--- config.mk ---
export PLATFORM = ihp-sg13g2
export DESIGN_NAME = binary_to_ieee_flat
export DESIGN_NICKNAME = d
export VERILOG_FILES = /design/src/rtl/binary_to_ieee_if.sv /design/src/rtl/binary_to_ieee.sv /design/src/flat_wrapper.sv
export SDC_FILE = /design/constraint.sdc
export NUM_CORES = 1
export LEC_CHECK = 0
export ABC_AREA = 1
export BUFFER_PORTS_ARGS = -buffer_cell sg13g2_buf_2
export CAP_MARGIN = 10
export CORE_ASPECT_RATIO = 2
export CORE_UTILIZATION = 38
export DETAILED_ROUTE_END_ITERATION = 8
export GPL_TIMING_DRIVEN = 0
export HOLD_SLACK_MARGIN = 0.15
export PLACE_DENSITY_LB_ADDON = 0.3
export RECOVER_POWER = 50
export SLEW_MARGIN = 5
export SYNTH_ARGS = -nofsm -noshare
export SYNTH_HDL_FRONTEND = slang
export SYNTH_SLANG_ARGS = --single-unit
--- constraint.sdc ---
create_clock -name clk -period 5.7 [get_ports clk]
set_input_delay 1.14 -clock clk [delete_from_list [all_inputs] [get_ports clk]]
set_output_delay 1.14 -clock clk [all_outputs]
set_load 0.005 [all_outputs]
--- src/rtl/binary_to_ieee_if.sv ---
// Operand/result handshake bundle for the integer-to-float converter.
interface binary_to_ieee_if;
  localparam int unsigned DATA_W = 32;

  logic              in_valid;
  logic              in_ready;
  logic [DATA_W-1:0] in_data;
  logic              out_valid;
  logic              out_ready;
  logic [DATA_W-1:0] out_data;
  logic              busy;

  // Producer/consumer side: drives operands, takes results.
  modport master (
    output in_valid, in_data, out_ready,
    input  in_ready, out_valid, out_data, busy
  );

  // Converter side.
  modport slave (
    input  in_valid, in_data, out_ready,
    output in_ready, out_valid, out_data, busy
  );
endinterface

--- src/rtl/binary_to_ieee.sv ---
// 32-bit integer to IEEE-754 single-precision converter.
// Normalises by shifting one bit per cycle, then rounds to nearest-even.
module binary_to_ieee #(
  parameter bit SIGNED_IN = 1'b1
) (
  input logic             clk,
  input logic             rst_n,
  binary_to_ieee_if.slave bus
);

  localparam int unsigned DATA_W  = 32;
  localparam int unsigned SHIFT_W = 5;
  localparam int unsigned EXP_W   = 8;
  localparam int unsigned FRAC_W  = 23;

  typedef struct packed {
    logic              sign;
    logic [EXP_W-1:0]  exp;
    logic [FRAC_W-1:0] frac;
  } ieee_t;

  typedef enum logic [1:0] {
    IDLE  = 2'd0,
    NORM  = 2'd1,
    ROUND = 2'd2,
    DONE  = 2'd3
  } state_t;

  state_t              state_q, state_d;
  logic [DATA_W-1:0]   m_q, m_d;
  logic [SHIFT_W-1:0]  s_q, s_d;
  logic                sign_q, sign_d;
  ieee_t               res_q, res_d;
  logic                in_ready_q, in_ready_d;
  logic                out_valid_q, out_valid_d;
  logic                busy_q, busy_d;

  logic                sign_in_c;
  logic [DATA_W-1:0]   mag_in_c;
  logic                lsb_c, guard_c, sticky_c, round_up_c;
  logic [FRAC_W:0]     frac_sum_c;
  logic [EXP_W-1:0]    exp_base_c;
  ieee_t               rnd_res_c;

  // Operand sign and magnitude; negating -2^31 wraps to 0x80000000, which is the correct magnitude.
  always_comb begin
    sign_in_c = bus.in_data[DATA_W-1] & SIGNED_IN;
    mag_in_c  = sign_in_c ? (~bus.in_data + DATA_W'(1)) : bus.in_data;
  end

  // Round-to-nearest-even of the normalised magnitude; a fraction carry bumps the exponent.
  always_comb begin
    lsb_c      = m_q[8];
    guard_c    = m_q[7];
    sticky_c   = |m_q[6:0];
    round_up_c = guard_c & (sticky_c | lsb_c);
    frac_sum_c = {1'b0, m_q[DATA_W-2:8]} + (FRAC_W+1)'(round_up_c);
    exp_base_c = EXP_W'(9'd158 - 9'(s_q));
    rnd_res_c.sign = sign_q;
    rnd_res_c.exp  = frac_sum_c[FRAC_W] ? (exp_base_c + EXP_W'(1)) : exp_base_c;
    rnd_res_c.frac = frac_sum_c[FRAC_W-1:0];
  end

  // Next-state and datapath updates.
  always_comb begin
    state_d = state_q;
    m_d     = m_q;
    s_d     = s_q;
    sign_d  = sign_q;
    res_d   = res_q;

    unique case (state_q)
      IDLE: begin
        if (bus.in_valid) begin
          sign_d = sign_in_c;
          m_d    = mag_in_c;
          s_d    = '0;
          if (mag_in_c == '0) begin
            res_d   = '0;
            state_d = DONE;
          end else begin
            state_d = NORM;
          end
        end
      end
      NORM: begin
        if (m_q[DATA_W-1]) begin
          state_d = ROUND;
        end else begin
          m_d = {m_q[DATA_W-2:0], 1'b0};
          s_d = s_q + SHIFT_W'(1);
        end
      end
      ROUND: begin
        res_d   = rnd_res_c;
        state_d = DONE;
      end
      DONE: begin
        if (bus.out_ready) begin
          state_d = IDLE;
        end
      end
      default: state_d = IDLE;
    endcase
  end

  // Handshake/status outputs registered from the next state.
  always_comb begin
    in_ready_d  = (state_d == IDLE);
    out_valid_d = (state_d == DONE);
    busy_d      = (state_d != IDLE);
  end

  // State and output registers.
  always_ff @(posedge clk or negedge rst_n) begin
    if (!rst_n) begin
      state_q     <= IDLE;
      m_q         <= '0;
      s_q         <= '0;
      sign_q      <= 1'b0;
      res_q       <= '0;
      in_ready_q  <= 1'b1;
      out_valid_q <= 1'b0;
      busy_q      <= 1'b0;
    end else begin
      state_q     <= state_d;
      m_q         <= m_d;
      s_q         <= s_d;
      sign_q      <= sign_d;
      res_q       <= res_d;
      in_ready_q  <= in_ready_d;
      out_valid_q <= out_valid_d;
      busy_q      <= busy_d;
    end
  end

  assign bus.in_ready  = in_ready_q;
  assign bus.out_valid = out_valid_q;
  assign bus.out_data  = res_q;
  assign bus.busy      = busy_q;

endmodule
--- src/flat_wrapper.sv ---
// flat-port wrapper written by rule: the top's interface ports become plain ports
module binary_to_ieee_flat 
#(
  parameter bit SIGNED_IN = 1'b1
)
  (clk, rst_n, bus_in_valid, bus_in_data, bus_out_ready, bus_in_ready, bus_out_valid, bus_out_data, bus_busy);
  binary_to_ieee_if bus_i ();
  input logic clk;
  input logic rst_n;
  input wire logic [$bits(bus_i.in_valid)-1:0] bus_in_valid;
  input wire logic [$bits(bus_i.in_data)-1:0] bus_in_data;
  input wire logic [$bits(bus_i.out_ready)-1:0] bus_out_ready;
  output wire logic [$bits(bus_i.in_ready)-1:0] bus_in_ready;
  output wire logic [$bits(bus_i.out_valid)-1:0] bus_out_valid;
  output wire logic [$bits(bus_i.out_data)-1:0] bus_out_data;
  output wire logic [$bits(bus_i.busy)-1:0] bus_busy;
  assign bus_i.in_valid = bus_in_valid;
  assign bus_i.in_data = bus_in_data;
  assign bus_i.out_ready = bus_out_ready;
  assign bus_in_ready = bus_i.in_ready;
  assign bus_out_valid = bus_i.out_valid;
  assign bus_out_data = bus_i.out_data;
  assign bus_busy = bus_i.busy;
  binary_to_ieee #(.SIGNED_IN(SIGNED_IN)) u_core (.clk(clk), .rst_n(rst_n), .bus(bus_i));
endmodule
==> metrics.yaml, run 1 <==
sta:
  fin_setup_tns_ns: 0
  hold_violations: 0
  period_share: 0.5412
  slew_violations: 0
  relSlewSlack: 0.8605
  worst_pin_slew_ns: 0.3498
  drv_fanout: 1
  finalSetupViolations: 0
  clock_skew_ns: 0.005262
  fmax_mhz: 324.2
  setup_slack_ns: 2.615
  rsz0062_at_grt: "no"
  post-route-min-period_ns: 3.085
place:
  numPortBuffers: 69
  post-dp-hpwl_mm: 14.51
  pre_cts_ws_ns: 2.327
  gp_congestion: 0.5125
setup_path:
  path_cells: "buf_2 > nor3_2 > nand2_1 > inv_1 > nand2_1 > inv_1 > nand2_2 > inv_2 > nand2_1 > nor2b_1 > nor2_1 > xnor2_1 > nand3_1 > nor3_1 > nand2_2 > buf_4 > buf_1 > nand3_1 > nand2_1"
  worstPathRequired_ns: 5.87
  critPathLaunchType: "input pin"
  cp.arrival_ns: 3.26
  crit_path_max_fanout: 8
  cp_slowest_cell: "xnor2_1"
  worstSetupEndpointType: "flip-flop"
  cpMostUsedCell: "nand2_1"
  criticalPathCategory: "input pin to flip-flop"
  max_stage_delay_ns: 0.18
  rr_worst_depth: 14
floorplanning:
  tapCellCount: 0
  die_x_um: 137.0
  num_rows: 53
  die-area_um2: 32770
  io_pins: 71
  initial_core_util: 0.3882
  die_height_um: 239.1
  fp.coreArea_um2: 20390
global_route:
  grt_pass1_wl_mm: 27.50
  antenna_found_initial: 0
  gr-usage-all-layers: 0.07519
  grt_pass1_vias: 4265
  grt_max_degree: 17
  grt.overflow.total: 0
synthesis:
  yosysTopAreaCellShare: 0.4581
  syn_nets: 612
  syn_inst: 576
  ys_types: 26
  ys_seq_area_frac: 0.4581
  ys_seq_elements: 74
  syn-cell-area_um2: 7914
  synth_area_leader_cell: "dfrbpq_1"
  netlist_top_cells_area: "dfrbpq_1 (46%), nand2_1 (9.9%), nand3_1 (9.6%)"
  yosys_warnings: 1
  syn_avg_cell_area_um2: 13.74
clock_network:
  cts_buffers: 17
  hold_buffers: 0
  root_buffer: "buf_8"
  cts_buffer_depth: 2
  clkTransAtPathRegs_ns: 0.03
  h-tree-depth: 4
  cts_tree: "built"
  cts.repair.resized: 0
  clk_latency_ns: 0.29
  postCtsSetupBuffers: 0
  clock-sinks: 74
route:
  postRouteAntennaNets: 0
  via_count: 4379
  drt_iter0_drc: 376
  wire_per_inst_um: 25.00
  drt_wl_total_mm: 17.62
  firstDrtPassIters: 5
  drc: 0
  via_per_inst: 6.211
finish:
  drive_above_1_share: 0.09929
  layout_common_cells: "nand2_1 (108), buf_1 (94), nand3_1 (84)"
  layout.cells.most_common: "nand2_1"
  nFillCells: 1301
  syn_to_final_growth_pct: 20.38
  layout.nets: 737
  n_antenna_cell: 0
power_and_ir_drop:
  p_total_mw: 2.320
  vdd_drop_max_v: 0.003254
  p_per_area_nw_per_um2: 243.5
  p_leak_nw: 714.3
hold_path:
  hold_depth: 2
  hp-class: "flip-flop to flip-flop"
run:
  max_cap_violations: 0
run_status:
  status: "complete, but fails checks"
  violations: "max-fanout violations"
-- power by group --
part | internal (mW) | switching [mW]
clock network | 0.422 | 0.174
logic | 0.228 | 0.358
registers | 1.04 | 0.0997
-- area by class of cell --
cell class                 instances  area (um2)  area share
multi-input combinational        405        3672      0.3855
sequential                        74        3625      0.3805
timing repair buffer             106       831.0     0.08722
clock buffer                      17       749.3     0.07865
inverter                          71       390.1     0.04094
buffer                            26       226.8     0.02381
clock inverter                     6       32.66    0.003428
-- stage by stage --
| step | utilization | cells | hold WS [ns] | instance area (um2) |
|---|---|---|---|---|
| 4_1_cts | 0.4705 | 705 | 0.2932 | 9591 |
| 2_1_floorplan | - | 576 | 0.2723 | 7914 |
| 3_3_place_gp | 0.4189 | 645 | 0.2821 | 8540 |
| 5_1_grt | 0.4673 | 705 | 0.3032 | 9527 |
| 6_report | 0.4673 | 705 | 0.2870 | 9527 |
| 3_5_place_dp | 0.4321 | 682 | 0.2842 | 8809 |
-- worst max-delay path, delay by kind of cell --
kind / cells / cell delay, ns
and+or+nand+nor: 12 / 1.36
buffers and inverters: 6 / 0.59
xor gates and xnor gates: 1 / 0.18
-- cell families after synthesis --
group,synth area share
flops,0.4581
buf+inv,0.07796
xor+xnor,0.03485
compound gates,0.1186
simple gates,0.3105
-- Yosys cell counts --
library cell    n
buf_8           1
nand3_1        84
o21ai_1        43
nand4_1         3
nand2b_1       19
a21oi_1        19
nor2_2          1
nor2b_1         4
nand3b_1        4
buf_1          22
nor4_1          6
nor2_1         35
a22oi_1        30
a21o_1          4
xor2_1          3
nor3_2          5
and3_1          1
xnor2_1        16
nor3_1          9
nand2_2         7
buf_4           3
inv_1          69
dfrbpq_1       74
nand2_1       108
inv_2           2
and2_1          4
-- registers in the layout (all words and copies together) (netlist names) --
signal and cells:
u_core.bus.out_valid 1, u_core.m_q 32, u_core.sign_q 1, u_core.state_q 2, u_core.s_q 5, u_core.bus.in_ready 1
u_core.bus.out_data 31, u_core.bus.busy 1
-- routing by layer --
metal,GRT usage,wire [um],vias up
Metal1,-,-,2229
Metal2,0.2127,9837,2039
Metal3,0.1003,6816,111
Metal4,0.002673,969,0
Metal5,0,0,-
-- worst paths after layout --
check / slack (ns) / start / endpoint
worst max-delay path: 2.62 / bus_in_data[1] / u_core.bus.out_data[29]$_DFFE_PN0P_
worst min-delay path: 0.29 / u_core.bus.out_data[10]$_DFFE_PN0P_ / u_core.bus.out_data[10]$_DFFE_PN0P_
worst max register to register: 3.47 / u_core.m_q[7]$_DFFE_PN0P_ / u_core.bus.out_data[25]$_DFFE_PN0P_
worst min register to register: 0.29 / u_core.bus.out_data[10]$_DFFE_PN0P_ / u_core.bus.out_data[10]$_DFFE_PN0P_
max in group asynchronous: 3.65 / rst_n / u_core.m_q[0]$_DFFE_PN0P_
min in group asynchronous: 1.19 / rst_n / u_core.bus.out_data[20]$_DFFE_PN0P_
Note: power is estimated with default switching activity, not from simulation.
==> inputs of run 2 (changes only) <==
Clock period 5.7 ns to 2.59 ns, I/O delays scaled along.
==> run 2 against run 1 <==
Net effect:
- the run still ends with max-fanout violations unresolved
- clock skew is essentially flat
- sequential share of layout area shrank 0.12 points
- cell count grew 0.57%
- critical path depth grew 1
- sequential power grew 120%
- register-to-register slack lost 3.1 ns
- cell area grew 0.30%
- routed wire length grew 0.32%
==> metrics.yaml, run 2 (synthesized netlist as in run 1, its figures left out) <==
power_and_ir_drop:
  p_seq_frac: 0.490  # about the same
  p_sw_frac: 0.2719  # was 0.2724
  internal-power_mw: 3.715  # was 1.687 mW
  p_per_area_nw_per_um2: 533.9  # was 243.5 nW/um2
  vdd_drop_max_v: 0.007173  # was 0.003254 V
  power.share.clock: 0.258  # was 0.257
  power_frac_comb: 0.252  # was 0.253
  switchingPower_mw: 1.387  # was 0.6318 mW
  p_leak_nw: 711.6  # was 714.3 nW
setup_path:
  cp_slowest_cell: "nor3_2"  # was xnor2_1
  criticalPathCategory: "input pin to flip-flop"  # unchanged
  worstReg2RegEnd: "u_core.bus.out_data[25]$_DFFE_PN0P_"  # unchanged
  r2r_slack_ns: 0.36  # was 3.47 ns
  path_depth: 20  # was 19
  cp.arrival_ns: 2.55  # was 3.26 ns
  worstSetupEndpointType: "flip-flop"  # unchanged
  crit_family: "simple AND/OR/NAND/NOR gates"  # unchanged
  path_cells: "buf_2 > nor3_2 > nand2_1 > inv_1 > nand2_1 > inv_1 > nand2_2 > inv_2 > nand2_2 > nand2_1 > xnor2_1 > nand2_1 > nor3_1 > nand2_1 > nor2_1 > nand2_2 > buf_4 > buf_1 > nand3_1 > nand2_1"  # was buf_2 > nor3_2 > nand2_1 > inv_1 > nand2_1 > inv_1 > nand2_2 > inv_2 > nand2_1 > nor2b_1 > nor2_1 > xnor2_1 > nand3_1 > nor3_1 > nand2_2 > buf_4 > buf_1 > nand3_1 > nand2_1
  cp-endpoint: "u_core.bus.out_data[29]$_DFFE_PN0P_"  # unchanged
  worstPathRequired_ns: 2.76  # was 5.87 ns
  critPathLaunchType: "input pin"  # unchanged
  reg2reg_from: "u_core.m_q[7]$_DFFE_PN0P_"  # unchanged
  cp-startpoint: "bus_in_data[1]"  # unchanged
  rr_worst_depth: 14  # unchanged
  crit_path_max_fanout: 8  # unchanged
  path_buf_inv: 6  # unchanged
  max_stage_delay_ns: 0.17  # was 0.18 ns
  cpMostUsedCell: "nand2_1"  # unchanged
sta:
  fin_setup_tns_ns: 0  # unchanged
  post-route-min-period_ns: 2.379
  relSlewSlack: 0.8591  # was 0.8605
  worst_pin_slew_ns: 0.3532  # was 0.3498 ns
  finalSetupViolations: 0  # unchanged
  fmax_mhz: 420.4
  period_share: 0.9184
  drv_fanout: 1  # unchanged
  hold_violations: 0  # unchanged
  whs_ns: 0.2872  # was 0.2870 ns
  clock_skew_ns: 0.005458  # was 0.005262 ns
  slew_violations: 0  # unchanged
finish:
  largest_register: "u_core.m_q"  # unchanged
  layout_common_cells: "nand2_1 (108), buf_1 (98), nand3_1 (84)"  # was nand2_1 (108), buf_1 (94), nand3_1 (84)
  largest_reg_flops: 32  # unchanged
  syn_to_final_growth_pct: 20.75  # was 20.38%
  drive_above_1_share: 0.09873  # was 0.09929
  layout.nets: 741  # was 737
  n_antenna_cell: 0  # unchanged
  layout.cells.non_filler: 709  # was 705
  layout.cells.most_common: "nand2_1"  # unchanged
floorplanning:
  die_height_um: 239.1  # unchanged
  num_rows: 53  # unchanged
  tapCellCount: 0  # unchanged
  die_x_um: 137.0  # unchanged
  die-area_um2: 32770  # unchanged
  fp.coreArea_um2: 20390  # unchanged
  initial_core_util: 0.3882  # unchanged
  io_pins: 71  # unchanged
route:
  wire_per_inst_um: 24.93  # was 25.00 um
  drt_wl_total_mm: 17.68  # was 17.62 mm
  firstDrtPassIters: 4  # was 5
  drt_iter0_drc: 386  # was 376
  postRouteAntennaNets: 0  # unchanged
  via_count: 4400  # was 4379
  drc: 0  # unchanged
  via_per_inst: 6.206  # was 6.211
place:
  place_inst: 682  # unchanged
  numPortBuffers: 69  # unchanged
  gp_congestion: 0.5125  # unchanged
  post-dp-hpwl_mm: 14.51  # unchanged
clock_network:
  hold_buffers: 0  # unchanged
  h-tree-depth: 4  # unchanged
  cts_buffers: 17  # unchanged
  cts_tree: "built"  # unchanged
  clkTransAtPathRegs_ns: 0.03  # about the same
  clk_latency_ns: 0.29  # about the same
  cts_buffer_depth: 2  # unchanged
  root_buffer: "buf_8"  # unchanged
  clock-sinks: 74  # unchanged
  postCtsSetupBuffers: 0  # unchanged
  cts.repair.resized: 0  # unchanged
hold_path:
  hold_depth: 2  # unchanged
  hp-class: "flip-flop to flip-flop"  # unchanged
global_route:
  antenna_found_initial: 0  # unchanged
  grt_pass1_wl_mm: 27.50  # unchanged
  gr-usage-all-layers: 0.07519  # unchanged
  grt_max_degree: 17  # unchanged
  grt.overflow.total: 0  # unchanged
  grt_pass1_vias: 4265  # unchanged
run:
  max_cap_violations: 0  # unchanged
run_status:
  violations: "max-fanout violations"  # unchanged
  status: "complete, but fails checks"  # unchanged
[run 2: routing by layer]
layer   wire length [um]  share of wire  global-route usage  up-vias
Metal1                 -              -                   -     2238
Metal2              9769           0.55              0.2127     2047
Metal3              6822           0.39              0.1003      115
Metal4              1087          0.061            0.002673        0
Metal5                 0              0                   0        -
[run 2: worst min-delay path by stage]
stage | startpoint | endpoint | slack (ns)
2_1_floorplan | u_core.sign_q$_DFFE_PN0P_ | u_core.bus.out_data[31]$_DFFE_PN0P_ | 0.27
3_3_place_gp | u_core.bus.out_data[10]$_DFFE_PN0P_ | u_core.bus.out_data[10]$_DFFE_PN0P_ | 0.28
3_5_place_dp | u_core.bus.out_data[19]$_DFFE_PN0P_ | u_core.bus.out_data[19]$_DFFE_PN0P_ | 0.28
4_1_cts | u_core.bus.out_data[19]$_DFFE_PN0P_ | u_core.bus.out_data[19]$_DFFE_PN0P_ | 0.29
5_1_grt | u_core.bus.out_data[10]$_DFFE_PN0P_ | u_core.bus.out_data[10]$_DFFE_PN0P_ | 0.30
6_report | u_core.bus.out_data[10]$_DFFE_PN0P_ | u_core.bus.out_data[10]$_DFFE_PN0P_ | 0.29
[run 2: layout make-up]
type / count / area, um2
Buffer: 26 / 226.8
Sequential cell: 74 / 3625
Clock buffer: 17 / 749.3
Fill cell: 1303 / 10830
Clock inverter: 6 / 32.66
Inverter: 71 / 390.1
Multi-Input combinational cell: 405 / 3672
Timing Repair Buffer: 110 / 860.0
[run 2: worst min-delay path: stages (launching register included)]
cell and delay, ns:
dfrbpq_1 0.17, nand3_1 0.04, nand2_1 0.04
[run 2: metrics by stage]
step / setup WS [ns] / utilization / power, mW / area [um2]
floorplan: 0.5448 / - / 3.265 / 7914
global placement: 0.03027 / 0.4189 / 3.727 / 8540
detailed placement: -0.1614 / 0.4321 / 3.856 / 8809
CTS: 0.1469 / 0.4705 / 5.185 / 9591
global route: -0.002868 / 0.4688 / 5.401 / 9556
finish: 0.2113 / 0.4688 / 5.103 / 9556
[run 2: power by group through the flow]
stage | sequential [mW] | clock [mW] | combinational [mW]
2_1_floorplan | 2.47 | 0 | 0.800
3_3_place_gp | 2.51 | 0 | 1.22
3_5_place_dp | 2.52 | 0 | 1.34
4_1_cts | 2.51 | 1.33 | 1.34
5_1_grt | 2.55 | 1.38 | 1.48
6_report | 2.50 | 1.31 | 1.29
==> inputs of run 3 (changes only) <==
Settings changed: ABC_CLOCK_PERIOD_IN_PS set to 2590, RECOVER_POWER 50 to 100.
==> run 3 against run 2 <==
Net effect:
- the flow still finishes with violations (max-fanout violations)
- routed wire length down 0.15%
- largest cell class unchanged
- clock-buffer cell count did not move
- core utilization decreased by 0.053 points
- critical path depth unchanged
- highest routed layer unchanged
- largest power group unchanged
==> metrics.yaml, run 3 (synthesized netlist as in run 1, its figures left out) <==
run_status:
  status: "complete, but fails checks"  # unchanged
  violations: "max-fanout violations"  # unchanged
sta:
  clock_skew_ns: 0.005376  # was 0.005458 ns
  drv_fanout: 1  # unchanged
  post-route-min-period_ns: 2.377  # was 2.379 ns
  hold_violations: 0  # unchanged
  period_share: 0.9176  # was 0.9184
  slew_violations: 0  # unchanged
  setup_slack_ns: 0.2134  # was 0.2113 ns
  finalSetupViolations: 0  # unchanged
  rsz0062_at_grt: "no"
  fmax_mhz: 420.8  # was 420.4 MHz
  fin_setup_tns_ns: 0  # unchanged
  relSlewSlack: 0.8591  # about the same
  worst_pin_slew_ns: 0.3532  # about the same
clock_network:
  clkTransAtPathRegs_ns: 0.03  # about the same
  cts_buffer_depth: 2  # unchanged
  h-tree-depth: 4  # unchanged
  cts.repair.resized: 0  # unchanged
  hold_buffers: 0  # unchanged
  postCtsSetupBuffers: 0  # unchanged
  cts_buffers: 17  # unchanged
  cts_tree: "built"  # unchanged
  clk_latency_ns: 0.29  # about the same
  clock-sinks: 74  # unchanged
  root_buffer: "buf_8"  # unchanged
floorplanning:
  io_pins: 71  # unchanged
  num_rows: 53  # unchanged
  die_height_um: 239.1  # unchanged
  tapCellCount: 0  # unchanged
  die-area_um2: 32770  # unchanged
  initial_core_util: 0.3882  # unchanged
  fp.coreArea_um2: 20390  # unchanged
  die_x_um: 137.0  # unchanged
route:
  drc: 0  # unchanged
  via_per_inst: 6.214  # was 6.206
  routed-wl-metal4_mm: 1.062  # was 1.087 mm
  top_layer: "Metal4"  # unchanged
  dr_wl_metal3_mm: 6.812  # was 6.822 mm
  wl_metal2_mm: 9.776  # was 9.769 mm
  drt_wl_total_mm: 17.65  # was 17.68 mm
  drt_iter0_drc: 394  # was 386
  firstDrtPassIters: 4  # unchanged
  postRouteAntennaNets: 0  # unchanged
  wire_per_inst_um: 24.90  # was 24.93 um
  via_count: 4406  # was 4400
power_and_ir_drop:
  p_leak_nw: 711.7  # was 711.6 nW
  p_per_area_nw_per_um2: 534.7  # was 533.9 nW/um2
  vdd_drop_max_v: 0.007176  # was 0.007173 V
setup_path:
  rr_worst_depth: 14  # unchanged
  r2r_slack_ns: 0.30  # was 0.36 ns
  worstSetupEndpointType: "flip-flop"  # unchanged
  crit_family: "simple AND/OR/NAND/NOR gates"  # unchanged
  critPathLaunchType: "input pin"  # unchanged
  crit_path_max_fanout: 8  # unchanged
  worstPathRequired_ns: 2.76  # about the same
  reg2reg_from: "u_core.m_q[7]$_DFFE_PN0P_"  # unchanged
  path_cells: "buf_2 > nor3_2 > nand2_1 > inv_1 > nand2_1 > inv_1 > nand2_2 > inv_2 > nand2_2 > nand2_1 > xnor2_1 > nand2_1 > nor3_1 > nand2_1 > nor2_1 > nand2_2 > buf_4 > buf_1 > nand3_1 > nand2_1"  # unchanged
  cp_slowest_cell: "nor3_2"  # unchanged
  criticalPathCategory: "input pin to flip-flop"  # unchanged
  path_buf_inv: 6  # unchanged
  worstReg2RegEnd: "u_core.bus.out_data[25]$_DFFE_PN0P_"  # unchanged
  max_stage_delay_ns: 0.17  # about the same
  cp.arrival_ns: 2.55  # about the same
  cpMostUsedCell: "nand2_1"  # unchanged
finish:
  drive_above_1_share: 0.09591  # was 0.09873
  layout_common_cells: "nand2_1 (109), buf_1 (99), nand3_1 (84)"  # was nand2_1 (108), buf_1 (98), nand3_1 (84)
  largest_reg_flops: 32  # unchanged
  layout.cells.most_common: "nand2_1"  # unchanged
  layout.nets: 741  # unchanged
  syn_to_final_growth_pct: 20.61  # was 20.75%
  n_antenna_cell: 0  # unchanged
  largest_register: "u_core.m_q"  # unchanged
  nFillCells: 1305  # was 1303
global_route:
  grt_max_degree: 17  # unchanged
  grt.overflow.total: 0  # unchanged
  grt_pass1_vias: 4265  # unchanged
  antenna_found_initial: 0  # unchanged
  gr-usage-all-layers: 0.07519  # unchanged
  grt_pass1_wl_mm: 27.50  # unchanged
hold_path:
  hp-start: "u_core.bus.out_data[2]$_DFFE_PN0P_"  # was u_core.bus.out_data[10]$_DFFE_PN0P_
  hold_depth: 2  # unchanged
  hp-class: "flip-flop to flip-flop"  # unchanged
  min_to: "u_core.bus.out_data[2]$_DFFE_PN0P_"  # was u_core.bus.out_data[10]$_DFFE_PN0P_
place:
  pre_cts_ws_ns: -0.1614  # unchanged
  numPortBuffers: 69  # unchanged
  post-dp-hpwl_mm: 14.51  # unchanged
  gp_congestion: 0.5125  # unchanged
run:
  max_cap_violations: 0  # unchanged
run 3: cell count changes in the layout (fill, tap and decap cells not counted):
cell     before  now
buf_4         3    2
buf_1        98   99
nand2_1     108  109
nand2_2       7    6
run 3: worst reg2reg max path: stages, from the launching register on:
cell,delay [ns]
dfrbpq_1,0.22
nand2_2,0.09
nor3_2,0.09
nand4_1,0.23
nor3_2,0.17
nand4_1,0.25
nor3_2,0.14
nand3_1,0.23
nor3_2,0.13
buf_8,0.10
buf_1,0.14
nand2_1,0.19
nand2_1,0.06
nand3_1,0.08
nand2_1,0.04
run 3: worst max path at each step:
stage | start | end | slack (ns) | depth (start not counted)
final | bus_in_data[1] | u_core.bus.out_data[29]$_DFFE_PN0P_ | 0.21 | 20
after global routing | bus_in_data[0] | u_core.bus.out_data[17]$_DFFE_PN0P_ | 0.003 | 20
after CTS | bus_in_data[0] | u_core.bus.out_data[29]$_DFFE_PN0P_ | 0.15 | 19
after detailed placement | bus_in_data[0] | u_core.bus.out_data[1]$_DFFE_PN0P_ | -0.16 | 19
after global placement | bus_in_data[0] | u_core.bus.out_data[8]$_DFFE_PN0P_ | 0.03 | 18
after floorplan | bus_in_data[1] | u_core.bus.out_data[23]$_DFFE_PN0P_ | 0.54 | 20
run 3: area by class of cell:
| cell class | instances | area (um2) | area share |
|---|---|---|---|
| clock inverters | 6 | 32.66 | 0.003421 |
| flip-flops and latches | 74 | 3625 | 0.3798 |
| clock buffers | 17 | 749.3 | 0.07850 |
| plain buffers | 26 | 219.5 | 0.02300 |
| inverters | 71 | 390.1 | 0.04087 |
| multi-input cells | 405 | 3669 | 0.3843 |
| repair buffers | 110 | 860.0 | 0.09010 |
run 3: stage by stage:
step | instance area, um2 | util | hold slack, ns | cells | total power [mW]
floorplan | 7914 | - | 0.2723 | 576 | 3.265
global placement | 8540 | 0.4189 | 0.2821 | 645 | 3.727
detailed placement | 8809 | 0.4321 | 0.2842 | 682 | 3.856
CTS | 9591 | 0.4705 | 0.2932 | 705 | 5.185
global route | 9546 | 0.4682 | 0.3032 | 709 | 5.401
finish | 9546 | 0.4682 | 0.2889 | 709 | 5.104
run 3: routing by layer:
metal	vias to the layer above	track usage
Metal5	-	0
Metal4	0	0.002673
Metal3	127	0.1003
Metal2	2040	0.2127
Metal1	2239	-
run 3: report_power, final:
group          switching, mW  internal [mW]
clock                  0.385          0.930
sequential             0.219           2.28
combinational          0.785          0.503
total                   1.39           3.71
